==> config.mk <==
export PLATFORM = asap7
export DESIGN_NAME = rps_move_capture
export DESIGN_NICKNAME = d
export VERILOG_FILES = /design/src/rtl/rps_pkg.sv /design/src/rtl/rps_debounce.sv /design/src/rtl/rps_move_capture.sv
export SDC_FILE = /design/constraint.sdc
export NUM_CORES = 1
export LEC_CHECK = 0
export BUFFER_PORTS_ARGS = -buffer_cell BUFx4_ASAP7_75t_R
export CORE_MARGIN = 0.75
export CORE_UTILIZATION = 50
export CORNER = BC
export DETAILED_ROUTE_END_ITERATION = 6
export PLACE_DENSITY = 0.66
export SLEW_MARGIN = 20
export SYNTH_ARGS = -nofsm -noshare
export SYNTH_HDL_FRONTEND = slang
export SYNTH_SLANG_ARGS = --single-unit
==> constraint.sdc <==
# times in ps, capacitances in fF
create_clock -name clk -period 700 [get_ports clk]
set_input_delay 70 -clock clk [delete_from_list [all_inputs] [get_ports clk]]
set_output_delay 70 -clock clk [all_outputs]
set_load 0.5 [all_outputs]
==> src/rtl/rps_pkg.sv <==
// rtl/rps_pkg.sv - shared move encodings, FSM states and button decode for the RPS capture/judge path
package rps_pkg;

    localparam logic [1:0] MOVE_STONE    = 2'b00;
    localparam logic [1:0] MOVE_PAPER    = 2'b01;
    localparam logic [1:0] MOVE_SCISSORS = 2'b10;
    localparam logic [1:0] MOVE_NONE     = 2'b11;

    typedef enum logic [1:0] {
        ST_IDLE    = 2'b00,
        ST_COLLECT = 2'b01,
        ST_REVEAL  = 2'b10,
        ST_DONE    = 2'b11
    } rps_state_t;

    // Anything other than a single pressed button decodes to "no move".
    function automatic logic [1:0] btn_to_move(input logic [2:0] btn);
        case (btn)
            3'b001:  return MOVE_STONE;
            3'b010:  return MOVE_PAPER;
            3'b100:  return MOVE_SCISSORS;
            default: return MOVE_NONE;
        endcase
    endfunction

endpackage

==> src/rtl/rps_debounce.sv <==
// rtl/rps_debounce.sv - per-player button synchronizer, arming and one-hot debounce
module rps_debounce
    import rps_pkg::*;
#(
    parameter int DEBOUNCE_CYCLES = 16
) (
    input  logic       clk,
    input  logic       rst_n,
    input  logic       ena,
    input  logic       clear,
    input  logic       collect,
    input  logic [2:0] btn,
    output logic       press,
    output logic [1:0] move
);

    localparam int CW = $clog2(DEBOUNCE_CYCLES + 1);
    localparam logic [CW-1:0] CNT_MAX = CW'(DEBOUNCE_CYCLES);

    logic [2:0]    meta;
    logic [2:0]    sync;
    logic [2:0]    last;
    logic [CW-1:0] cnt;
    logic [CW-1:0] run;
    logic          armed;

    // Two-flop synchronizer on the raw buttons; frozen while disabled.
    always_ff @(posedge clk or negedge rst_n) begin
        if (!rst_n) begin
            meta <= 3'b000;
            sync <= 3'b000;
        end else if (ena) begin
            meta <= btn;
            sync <= meta;
        end
    end

    // Length of the current stable one-hot run including this cycle, saturating.
    always_comb begin
        run = '0;
        if (!$onehot(sync)) begin
            run = '0;
        end else if (sync != last) begin
            run = CW'(1);
        end else if (cnt == CNT_MAX) begin
            run = cnt;
        end else begin
            run = cnt + CW'(1);
        end
    end

    assign press = collect && armed && (run == CNT_MAX);
    assign move  = btn_to_move(sync);

    // Arming and run tracking, restarted whenever a new round is entered.
    always_ff @(posedge clk or negedge rst_n) begin
        if (!rst_n) begin
            armed <= 1'b0;
            last  <= 3'b000;
            cnt   <= '0;
        end else if (ena) begin
            if (clear) begin
                armed <= 1'b0;
                last  <= 3'b000;
                cnt   <= '0;
            end else if (collect) begin
                if (sync == 3'b000) begin
                    armed <= 1'b1;
                end
                last <= sync;
                cnt  <= run;
            end
        end
    end

endmodule

==> src/rtl/rps_move_capture.sv <==
// rtl/rps_move_capture.sv - two-player move capture with lock, timeout and one-cycle reveal strobe
module rps_move_capture
    import rps_pkg::*;
#(
    parameter int DEBOUNCE_CYCLES = 16,
    parameter int TIMEOUT_CYCLES  = 1024
) (
    input  logic       clk,
    input  logic       rst_n,
    input  logic       ena,
    input  logic       round_start,
    input  logic [2:0] p1_btn,
    input  logic [2:0] p2_btn,
    output logic [1:0] p1_move,
    output logic [1:0] p2_move,
    output logic       moves_valid,
    output logic       p1_locked,
    output logic       p2_locked,
    output logic       timeout
);

    localparam int TW = $clog2(TIMEOUT_CYCLES + 1);
    localparam logic [TW-1:0] TIME_LAST = TW'(TIMEOUT_CYCLES - 1);

    rps_state_t    state;
    rps_state_t    state_next;
    logic [TW-1:0] tcnt;
    logic          pending;
    logic          start_collect;
    logic          in_collect;
    logic          time_up;
    logic          p1_press;
    logic          p2_press;
    logic [1:0]    p1_code;
    logic [1:0]    p2_code;
    logic          p1_lock_now;
    logic          p2_lock_now;
    logic          both_locked;

    rps_debounce #(.DEBOUNCE_CYCLES(DEBOUNCE_CYCLES)) u_p1_debounce (
        .clk     (clk),
        .rst_n   (rst_n),
        .ena     (ena),
        .clear   (start_collect),
        .collect (in_collect),
        .btn     (p1_btn),
        .press   (p1_press),
        .move    (p1_code)
    );

    rps_debounce #(.DEBOUNCE_CYCLES(DEBOUNCE_CYCLES)) u_p2_debounce (
        .clk     (clk),
        .rst_n   (rst_n),
        .ena     (ena),
        .clear   (start_collect),
        .collect (in_collect),
        .btn     (p2_btn),
        .press   (p2_press),
        .move    (p2_code)
    );

    assign in_collect  = (state == ST_COLLECT);
    assign time_up     = (tcnt == TIME_LAST);
    assign p1_lock_now = in_collect && !round_start && p1_press && !p1_locked;
    assign p2_lock_now = in_collect && !round_start && p2_press && !p2_locked;
    assign both_locked = (p1_locked | p1_lock_now) & (p2_locked | p2_lock_now);

    // A fresh round begins on round_start, or from DONE when one arrived during REVEAL.
    always_comb begin
        start_collect = 1'b0;
        case (state)
            ST_IDLE, ST_COLLECT: start_collect = round_start;
            ST_DONE:             start_collect = round_start | pending;
            default:             start_collect = 1'b0;
        endcase
    end

    // State register.
    always_ff @(posedge clk or negedge rst_n) begin
        if (!rst_n) begin
            state <= ST_IDLE;
        end else if (ena) begin
            state <= state_next;
        end
    end

    // Next-state logic; a restart inside COLLECT takes priority over reveal.
    always_comb begin
        state_next = state;
        case (state)
            ST_IDLE:    if (round_start) state_next = ST_COLLECT;
            ST_COLLECT: if (!round_start && (both_locked || time_up)) state_next = ST_REVEAL;
            ST_REVEAL:  state_next = ST_DONE;
            ST_DONE:    if (start_collect) state_next = ST_COLLECT;
            default:    state_next = ST_IDLE;
        endcase
    end

    // Reveal strobe is exactly the REVEAL state.
    always_comb begin
        moves_valid = 1'b0;
        if (state == ST_REVEAL) begin
            moves_valid = 1'b1;
        end
    end

    // Locked moves, timeout counter/flag and the deferred-restart flag.
    always_ff @(posedge clk or negedge rst_n) begin
        if (!rst_n) begin
            p1_move   <= MOVE_NONE;
            p2_move   <= MOVE_NONE;
            p1_locked <= 1'b0;
            p2_locked <= 1'b0;
            timeout   <= 1'b0;
            tcnt      <= '0;
            pending   <= 1'b0;
        end else if (ena) begin
            if (start_collect) begin
                p1_move   <= MOVE_NONE;
                p2_move   <= MOVE_NONE;
                p1_locked <= 1'b0;
                p2_locked <= 1'b0;
                timeout   <= 1'b0;
                tcnt      <= '0;
                pending   <= 1'b0;
            end else begin
                if (p1_lock_now) begin
                    p1_move   <= p1_code;
                    p1_locked <= 1'b1;
                end
                if (p2_lock_now) begin
                    p2_move   <= p2_code;
                    p2_locked <= 1'b1;
                end
                if (in_collect && !both_locked) begin
                    if (time_up) begin
                        timeout <= 1'b1;
                    end else begin
                        tcnt <= tcnt + TW'(1);
                    end
                end
                if (state == ST_REVEAL && round_start) begin
                    pending <= 1'b1;
                end
            end
        end
    end

endmodule

==> flow_metrics.py, run 1 <==
metrics = {
    "global_routing": {
        "grt_pass1_vias": 2685,
        "globalRouteOverflowTotal": 0,
        "grt_max_degree": 52,
        "grt_pass1_wl_um": 1294,
        "grt.total_usage": 0.08152,
    },
    "worst_setup_path": {
        "timing.rr.end": "tcnt[9]$_DFFE_PN0P_",
        "r2r-start": "u_p1_debounce.sync[1]$_DFFE_PN0P_",
        "crit_required_ps": 732,
        "reg2reg_depth": 7,
        "rrSetupSlack_ps": 415,
        "crit_arrival_ps": 317,
        "path_class": "reg -> reg",
        "end_kind": "flip-flop",
        "cp_max_fo": 9,
        "startpoint_type": "flip-flop",
    },
    "clock_tree": {
        "numClockSinks": 51,
        "cts_root_buf": "BUFx2",
        "cts_hold_buf": 0,
        "postCtsSetupBuffers": 0,
        "post_cts_resized": 0,
        "tritoncts": "done",
        "max-clock-path-buffers": 2,
        "numCtsBuffers": 5,
        "clk_pin_slew_ps": 35,
        "insertion_delay_ps": 43,
        "htree_num_levels": 2,
    },
    "pwr": {
        "cellLeakagePower_nw": 24.79,
        "powerDensity_nw_per_um2": 4081,
        "ir_worst_vdd_v": 0.001058,
    },
    "route": {
        "wl_per_cell_um": 1.764,
        "num_vias": 2912,
        "drc": 0,
        "dr.pass1.iters": 4,
        "m2Wirelength_um": 336,
        "wirelength_um": 769,
        "wl_m3_um": 376,
        "drtIter0Drc": 65,
        "ant_nets": 0,
        "wl_m4_um": 46,
        "viasPerCell": 6.679,
    },
    "floorplanning": {
        "fp.dieH_um": 10.96,
        "core_area_um2": 86.75,
        "rows": 34,
        "die_area_um2": 120.2,
        "io_pins": 18,
        "initial_core_util": 0.5163,
        "die-width_um": 10.96,
    },
    "layout": {
        "multi_input_area_um2": 22.19,
        "n_antenna_cell": 0,
        "drive_above_1_share": 0.2446,
        "seq_area_um2": 19.33,
        "nets": 377,
        "area_growth_syn_to_layout_pct": 11.52,
        "n_fill_cell": 483,
    },
    "yosys": {
        "yosys_most_used_dff": "DFFASRHQNx1",
        "ys_types": 36,
        "syn_avg_cell_area_um2": 0.1431,
        "synthTopCellsByArea": "DFFASRHQNx1, NOR2x1, AO21x1, AND2x2, INVx1",
        "synth.yosys.warnings": 1,
        "yosys.area.top_type": "DFFASRHQNx1",
        "synthTopCellsByCount": "DFFASRHQNx1, INVx1, NOR2x1",
        "synthArstFlopShare": 1.000,
        "yosys.cell_count.top_type": "DFFASRHQNx1",
        "synthCells": 313,
        "synth_top_area_share": 0.4316,
        "synth_area_um2": 44.79,
        "synth-seq-cells": 51,
        "synth-seq-area-share": 0.4316,
    },
    "placement": {
        "place_hpwl_um": 549.5,
        "place.gp.congestion": 0.5532,
        "io_buffers": 17,
    },
    "sta": {
        "max_freq_ghz": 3.512,
        "tightest_slew_ps": 107.2,
        "final.min_clock_period_ps": 284.7,
        "finalSetupViolCount": 0,
        "hold-worst-slack_ps": 35.42,
        "tns_ps": 0,
        "hold_viol": 0,
        "fin_worst_skew_ps": 4.592,
        "rsz0062_at_grt": "no",
        "drv_slew": 0,
        "slew_headroom": 0.6650,
        "min_period_over_period": 0.4067,
    },
    "worst_hold_path": {
        "worstHoldPathType": "in -> async",
    },
    "outcome": {
        "status": "finished clean",
    },
    "job": {
        "cap_viol_max_count": 0,
    },
}
power by group:
part / leakage [nW] / internal, W / switching (W)
Combinational: 18.5 / 0.0000225 / 0.0000218
Clock: 0.647 / 0.0000269 / 0.0000360
Sequential: 5.60 / 0.0000845 / 0.0000121
logic make-up (layout without fill, tap and decap cells):
kind of cell | count (synthesis) | after routing | synth area share
AOI/OAI and AO/OA | 83 | 83 | 0.2227
buffers and inverters | 57 | 62 | 0.07194
and+or+nand+nor | 109 | 109 | 0.2298
other | 1 | 51 | 0.0009766
xor gates and xnor gates | 12 | 12 | 0.04297
DFF | 51 | 51 | 0.4316
critical path, stage by stage (launching register included):
cell         delay (ps)
DFFASRHQNx1          75
AND2x2               31
AO22x1               18
AO32x1               26
AND5x2               30
OR3x4                38
AOI21x1              26
AO32x1               26
through the flow:
| stage | setup slack, ps | instances | power [W] | utilization | cell area, um^2 |
|---|---|---|---|---|---|
| CTS | 416.8 | 436 | 0.0002045 | 0.5758 | 49.95 |
| finish | 415.3 | 436 | 0.0002039 | 0.5758 | 49.95 |
| global placement | 403.8 | 428 | 0.0001428 | 0.5661 | 49.11 |
| detailed placement | 402.3 | 428 | 0.0001433 | 0.5661 | 49.11 |
| global route | 408.9 | 436 | 0.0002106 | 0.5758 | 49.95 |
| floorplan | 441.5 | 363 | 0.0001378 | - | 46.98 |
how the worst max path moves through the flow:
stage / startpoint / to / depth (start not counted)
after floorplan: tcnt[3]$_DFFE_PN0P_ / state[1]$_DFFE_PN0P_ / 7
after global routing: u_p1_debounce.sync[1]$_DFFE_PN0P_ / tcnt[9]$_DFFE_PN0P_ / 7
after global placement: ena / u_p2_debounce.cnt[4]$_DFFE_PN0P_ / 7
final: u_p1_debounce.sync[1]$_DFFE_PN0P_ / tcnt[9]$_DFFE_PN0P_ / 7
after CTS: u_p1_debounce.sync[1]$_DFFE_PN0P_ / tcnt[9]$_DFFE_PN0P_ / 7
after detailed placement: ena / u_p2_debounce.cnt[4]$_DFFE_PN0P_ / 7
cells in the final DEF (no fill, tap or decap), types with 9 or more instances in the layout:
| cell | Yosys | layout |
|---|---|---|
| AO21x1 | 21 | 21 |
| INVx1 | 36 | 36 |
| OR4x1 | 9 | 9 |
| AND2x2 | 18 | 18 |
| OA21x2 | 14 | 14 |
| NOR2x1 | 23 | 23 |
| BUFx4 | 0 | 17 |
| NAND2x1 | 14 | 14 |
| XOR2x2 | 9 | 9 |
| OR3x1 | 17 | 17 |
| OAI21x1 | 9 | 9 |
| TIEHIx1 | 1 | 51 |
| DFFASRHQNx1 | 51 | 51 |
| AOI21x1 | 9 | 9 |
sequential cells by signal (all words and copies together) (netlist names), 3 cells and up:
register,count
tcnt,11
u_p1_debounce.cnt,5
u_p2_debounce.cnt,5
u_p1_debounce.last,3
u_p1_debounce.meta,3
u_p1_debounce.sync,3
u_p2_debounce.last,3
u_p2_debounce.meta,3
u_p2_debounce.sync,3
layer usage:
metal	GRT usage	vias to the layer above	part of all wire
M3	0.1604	113	0.49
M6	0	0	0
M5	0.01799	0	0.013
M1	-	1138	-
M7	0	-	0
M2	0.2060	1648	0.44
M4	0.01297	13	0.060
cell type report:
| type | instances | area share |
|---|---|---|
| Timing Repair Buffer | 17 | 0.03473 |
| Clock inverter | 1 | 0.001459 |
| Clock buffer | 7 | 0.01547 |
| Multi-Input combinational cell | 204 | 0.4443 |
| Inverter | 37 | 0.03269 |
| Tie cell | 51 | 0.04466 |
| Sequential cell | 51 | 0.3870 |
| Tap cell | 68 | 0.03970 |
Note: power is estimated with default switching activity, not from simulation.
==> inputs of run 2 (changes only) <==
==> constraint.sdc (replaced) <==
# times in ps, capacitances in fF
create_clock -name clk -period 295 [get_ports clk]
set_input_delay 29.5 -clock clk [delete_from_list [all_inputs] [get_ports clk]]
set_output_delay 29.5 -clock clk [all_outputs]
set_load 0.5 [all_outputs]
==> run 2 against run 1 <==
Routed wire length grew 0.26%. Die area did not move. Highest routed layer unchanged. Core utilization up 1.5 points. First-iteration DRC count is 1.5% higher. Via count up 4.2%.
==> flow_metrics.py, run 2 (synthesis results as in run 1) <==
metrics = {
    "layout": {
        "largest_reg_flops": 11,
        "layout_common_cells": "DFFASRHQNx1, TIEHIx1, INVx1",
        "area_growth_syn_to_layout_pct": 14.52,
        "top_regs": "tcnt x11, u_p1_debounce.cnt x5, u_p2_debounce.cnt x5",
        "nets": 394,
        "final_util": 0.5913,
        "seq_area_um2": 19.33,
        "multi_input_area_um2": 22.19,
        "n_antenna_cell": 0,
        "drive_above_1_share": 0.2779,
        "n_fill_cell": 488,
        "regMostFlops": "tcnt",
    },
    "pwr": {
        "cellLeakagePower_nw": 25.85,
        "powerDensity_nw_per_um2": 9478,
        "ir_worst_vdd_v": 0.002872,
    },
    "sta": {
        "max_freq_ghz": 3.724,
        "min_period_over_period": 0.9103,
        "hold_viol": 0,
        "slew_headroom": 0.7056,
        "tns_ps": 0,
        "rsz0062_at_grt": "no",
        "finalSetupViolCount": 0,
        "final.min_clock_period_ps": 268.5,
        "tightest_slew_ps": 94.21,
        "fin_worst_skew_ps": 4.748,
        "hold-worst-slack_ps": 7.346,
        "drv_slew": 0,
    },
    "floorplanning": {
        "initial_core_util": 0.5163,
        "die-width_um": 10.96,
        "fp.dieH_um": 10.96,
        "die_area_um2": 120.2,
        "core_area_um2": 86.75,
        "rows": 34,
        "io_pins": 18,
    },
    "clock_tree": {
        "post_cts_resized": 0,
        "numClockSinks": 51,
        "max-clock-path-buffers": 2,
        "tritoncts": "done",
        "htree_num_levels": 2,
        "insertion_delay_ps": 43,
        "numCtsBuffers": 5,
        "clk_pin_slew_ps": 34,
        "cts_root_buf": "BUFx2",
    },
    "placement": {
        "place_hpwl_um": 549.5,
        "place.gp.congestion": 0.5713,
        "io_buffers": 17,
    },
    "global_routing": {
        "grt_pass1_vias": 2818,
        "grt_max_degree": 52,
        "globalRouteOverflowTotal": 0,
        "grt.total_usage": 0.08042,
        "grt_pass1_wl_um": 1288,
    },
    "route": {
        "dr.pass1.iters": 4,
        "ant_nets": 0,
        "drtIter0Drc": 66,
        "top_layer": "M5",
        "wl_per_cell_um": 1.702,
        "viasPerCell": 6.700,
        "m2Wirelength_um": 302,
        "wl_m4_um": 61,
        "wl_m3_um": 395,
        "num_vias": 3035,
        "drc": 0,
        "wirelength_um": 771,
    },
    "worst_setup_path": {
        "reg2reg_depth": 7,
        "path_class": "reg -> reg",
        "startpoint_type": "flip-flop",
        "timing.rr.end": "state[1]$_DFFE_PN0P_",
        "crit_required_ps": 326,
        "crit_arrival_ps": 300,
        "rrSetupSlack_ps": 26,
        "critPathCapture": "state[1]$_DFFE_PN0P_",
        "end_kind": "flip-flop",
        "r2r-start": "tcnt[1]$_DFFE_PN0P_",
        "cp_max_fo": 6,
        "startpoint": "tcnt[1]$_DFFE_PN0P_",
    },
    "worst_hold_path": {
        "worstHoldPathType": "in -> async",
    },
    "job": {
        "cap_viol_max_count": 0,
    },
    "outcome": {
        "status": "finished clean",
    },
}
[run 2: cell count changes in the layout (fill, tap and decap cells not counted), sizes merged]
cell  change
BUF      +17
[run 2: final cells by class]
type | instances | share of cell area
clock buffer | 7 | 0.01393
clock inverter | 1 | 0.001706
inverter | 37 | 0.03184
multi-input combinational | 204 | 0.4326
sequential | 51 | 0.3769
tap | 68 | 0.03866
tie | 51 | 0.04349
timing repair buffer | 34 | 0.06083
[run 2: worst min-delay path by stage]
stage | endpoint | slack, ps | cells past startpoint
6_report | u_p1_debounce.meta[1]$_DFFE_PN0P_ | 7 | 2
5_1_grt | u_p1_debounce.meta[1]$_DFFE_PN0P_ | 7 | 2
4_1_cts | u_p1_debounce.meta[1]$_DFFE_PN0P_ | 9 | 2
3_5_place_dp | p1_move[0]$_DFFE_PN1P_ | 40 | 1
3_3_place_gp | p1_move[1]$_DFFE_PN1P_ | 39 | 1
2_1_floorplan | p1_move[0]$_DFFE_PN1P_ | 4 | 0
[run 2: per-layer routing]
layer | vias to the layer above | GRT usage
M1 | 1172 | -
M2 | 1687 | 0.1925
M3 | 160 | 0.1652
M4 | 16 | 0.01829
M5 | 0 | 0.01453
M6 | 0 | 0
M7 | - | 0
[run 2: worst max-delay path, cell delays in order, from the launching register on]
cell	delay, ps
DFFASRHQNx1	57
OR4x1	40
OR4x2	42
OR5x1	44
INVx2	9
OR3x4	18
AND5x1	29
OR2x2	15
[run 2: through the flow]
step           cell area, um^2  std cells  setup WS (ps)  total power (W)
2_1_floorplan            46.98        363          36.50        0.0003269
3_3_place_gp             49.98        438          37.61        0.0003471
3_5_place_dp             49.98        438          32.64        0.0003481
4_1_cts                  51.29        453          28.33        0.0004880
5_1_grt                  51.29        453          20.29        0.0005035
6_report                 51.29        453          26.46        0.0004861
[run 2: repair_timing]
| action | CTS | global route |
|---|---|---|
| hold buffers | 7 | 0 |
| setup buffers | 0 | 0 |
| endpoints found under the hold margin | 9 | 0 |
[run 2: power breakdown]
part	leakage [nW]	total [W]	internal (W)	switching [W]
Combinational	19.7	0.000125	0.0000618	0.0000634
Clock	0.587	0.000142	0.0000563	0.0000855
Sequential	5.60	0.000219	0.000201	0.0000185
Total	25.8	0.000486	0.000319	0.000167
==> inputs of run 3 (changes only) <==
--- a/config.mk
+++ b/config.mk
@@ -7,10 +7,10 @@
 export LEC_CHECK = 0
 export BUFFER_PORTS_ARGS = -buffer_cell BUFx4_ASAP7_75t_R
 export CORE_MARGIN = 0.75
-export CORE_UTILIZATION = 50
+export CORE_UTILIZATION = 52
 export CORNER = BC
 export DETAILED_ROUTE_END_ITERATION = 6
-export PLACE_DENSITY = 0.66
+export PLACE_DENSITY = 0.69
 export SLEW_MARGIN = 20
 export SYNTH_ARGS = -nofsm -noshare
 export SYNTH_HDL_FRONTEND = slang
==> run 3 against run 2 <==
Flip-flop and latch count stayed put. Register-to-register slack hardly changed. Count of clock-buffer cells in the layout is the same. Final area shrank 0.26%. Largest power group unchanged.
==> flow_metrics.py, run 3 (synthesis results as in run 1) <==
metrics = {
    "worst_setup_path": {
        "startpoint_type": "flip-flop",
        "cp_max_fo": 6,
        "startpoint": "tcnt[0]$_DFFE_PN0P_",
        "slowest_delay_ps": 60,
        "cp_top_family": "simple AND/OR/NAND/NOR gates",
        "crit_required_ps": 328,
        "crit_chain": "OR4x1 -> OR4x2 -> OR5x1 -> INVx2 -> OR3x4 -> AND5x1 -> OR2x2",
        "crit_arrival_ps": 302,
        "rrSetupSlack_ps": 25,
        "path_class": "reg -> reg",
        "r2r-start": "tcnt[0]$_DFFE_PN0P_",
        "critPathSlowestCell": "DFFASRHQNx1",
        "end_kind": "flip-flop",
        "crit_buf_inv": 1,
    },
    "worst_hold_path": {
        "worstHoldPathType": "in -> async",
    },
    "pwr": {
        "powerDensity_nw_per_um2": 9571,
        "power_switching_w": 0.0001647,
        "seq_power_share": 0.449,
        "power_frac_comb": 0.251,
        "switching_share": 0.3363,
        "power_frac_clock": 0.301,
        "cellLeakagePower_nw": 25.77,
        "ir_worst_vdd_v": 0.003532,
        "internal-power_w": 0.0003249,
    },
    "job": {
        "cap_viol_max_count": 0,
    },
    "placement": {
        "dp_cells": 436,
        "io_buffers": 17,
        "place.gp.congestion": 0.5395,
        "place_hpwl_um": 542.9,
        "dpl_cell_area_um2": 49.81,
    },
    "floorplanning": {
        "fp.dieH_um": 10.78,
        "initial_core_util": 0.5284,
        "die_area_um2": 116.2,
        "die-width_um": 10.78,
        "io_pins": 18,
        "core_area_um2": 84.77,
        "rows": 34,
    },
    "layout": {
        "multi_input_area_um2": 22.19,
        "top_regs": "tcnt x11, u_p1_debounce.cnt x5, u_p2_debounce.cnt x5",
        "n_antenna_cell": 0,
        "instances_no_fill": 451,
        "layout_common_cells": "DFFASRHQNx1, TIEHIx1, INVx1",
        "seq_area_um2": 19.33,
        "nets": 392,
        "design_area_um2": 51.16,
        "largest_reg_flops": 11,
        "n_fill_cell": 445,
        "regMostFlops": "tcnt",
        "drive_above_1_share": 0.2742,
        "area_growth_syn_to_layout_pct": 14.22,
    },
    "clock_tree": {
        "tritoncts": "done",
        "cts_root_buf": "BUFx2",
        "numClockSinks": 51,
        "insertion_delay_ps": 43,
        "numCtsBuffers": 5,
        "max-clock-path-buffers": 2,
        "cts_hold_buf": 5,
        "postCtsSetupBuffers": 0,
        "post_cts_resized": 0,
        "clk_pin_slew_ps": 33,
        "htree_num_levels": 2,
    },
    "route": {
        "dr.pass1.iters": 4,
        "drc": 0,
        "ant_nets": 0,
        "num_vias": 3035,
        "wirelength_um": 758,
        "drtIter0Drc": 95,
        "viasPerCell": 6.729,
        "wl_per_cell_um": 1.681,
    },
    "sta": {
        "finalSetupViolCount": 0,
        "rsz0062_at_grt": "no",
        "fin_worst_skew_ps": 5.472,
        "final.min_clock_period_ps": 269.6,
        "tns_ps": 0,
        "hold_viol": 0,
        "hold-worst-slack_ps": 6.109,
        "drv_slew": 0,
        "max_freq_ghz": 3.709,
        "tightest_slew_ps": 116.2,
        "min_period_over_period": 0.9139,
        "slew_headroom": 0.6368,
    },
    "global_routing": {
        "grt.total_usage": 0.08835,
        "grt_pass1_vias": 2922,
        "globalRouteOverflowTotal": 0,
        "grt_pass1_wl_um": 1311,
        "grt_max_degree": 52,
    },
    "outcome": {
        "status": "finished clean",
    },
}
==> run 3: changes by cell type in the layout (fill, tap and decap cells not counted), sizes merged <==
cell | previous run | this run
BUF | 41 | 39
==> run 3: area by class of cell <==
class	instances	area share
multi-input combinational	204	0.4337
timing repair buffer	32	0.05757
tie	51	0.04360
inverter	37	0.03192
clock inverter	1	0.001425
sequential	51	0.3779
clock buffer	7	0.01510
tap	68	0.03876
==> run 3: final timing paths <==
path / end / depth (start not counted)
max: state[1]$_DFFE_PN0P_ / 7
min: u_p2_debounce.cnt[2]$_DFFE_PN0P_ / 2
max reg2reg: state[1]$_DFFE_PN0P_ / 7
min reg2reg: timeout$_DFFE_PN0P_ / 1
max in group asynchronous: p1_move[0]$_DFFE_PN1P_ / 2
min in group clk: pending$_DFFE_PN0P_ / 3
==> run 3: metal layers <==
metal  wire length, um  vias up  global-route usage
M7                   0        -                   0
M4                  53       15             0.02105
M2                 291     1710              0.2049
M1                   -     1168                   -
M3                 399      142              0.1881
M6                   0        0                   0
M5                  14        0             0.01595
==> run 3: power groups by stage <==
stage               combinational, W  sequential, W  clock (W)
CTS                         0.000122       0.000220   0.000148
floorplan                   0.000106       0.000221          0
global route                0.000130       0.000221   0.000157
finish                      0.000123       0.000220   0.000147
detailed placement          0.000120       0.000226          0
global placement            0.000120       0.000225          0
==> run 3: through the flow <==
stage,setup WS (ps),total power [W],utilization
final,25.39,0.0004897,0.6035
after global routing,18.90,0.0005081,0.6035
after CTS,26.95,0.0004905,0.6018
after detailed placement,29.80,0.0003461,0.5875
after global placement,33.19,0.0003453,0.5875
after floorplan,36.50,0.0003269,-
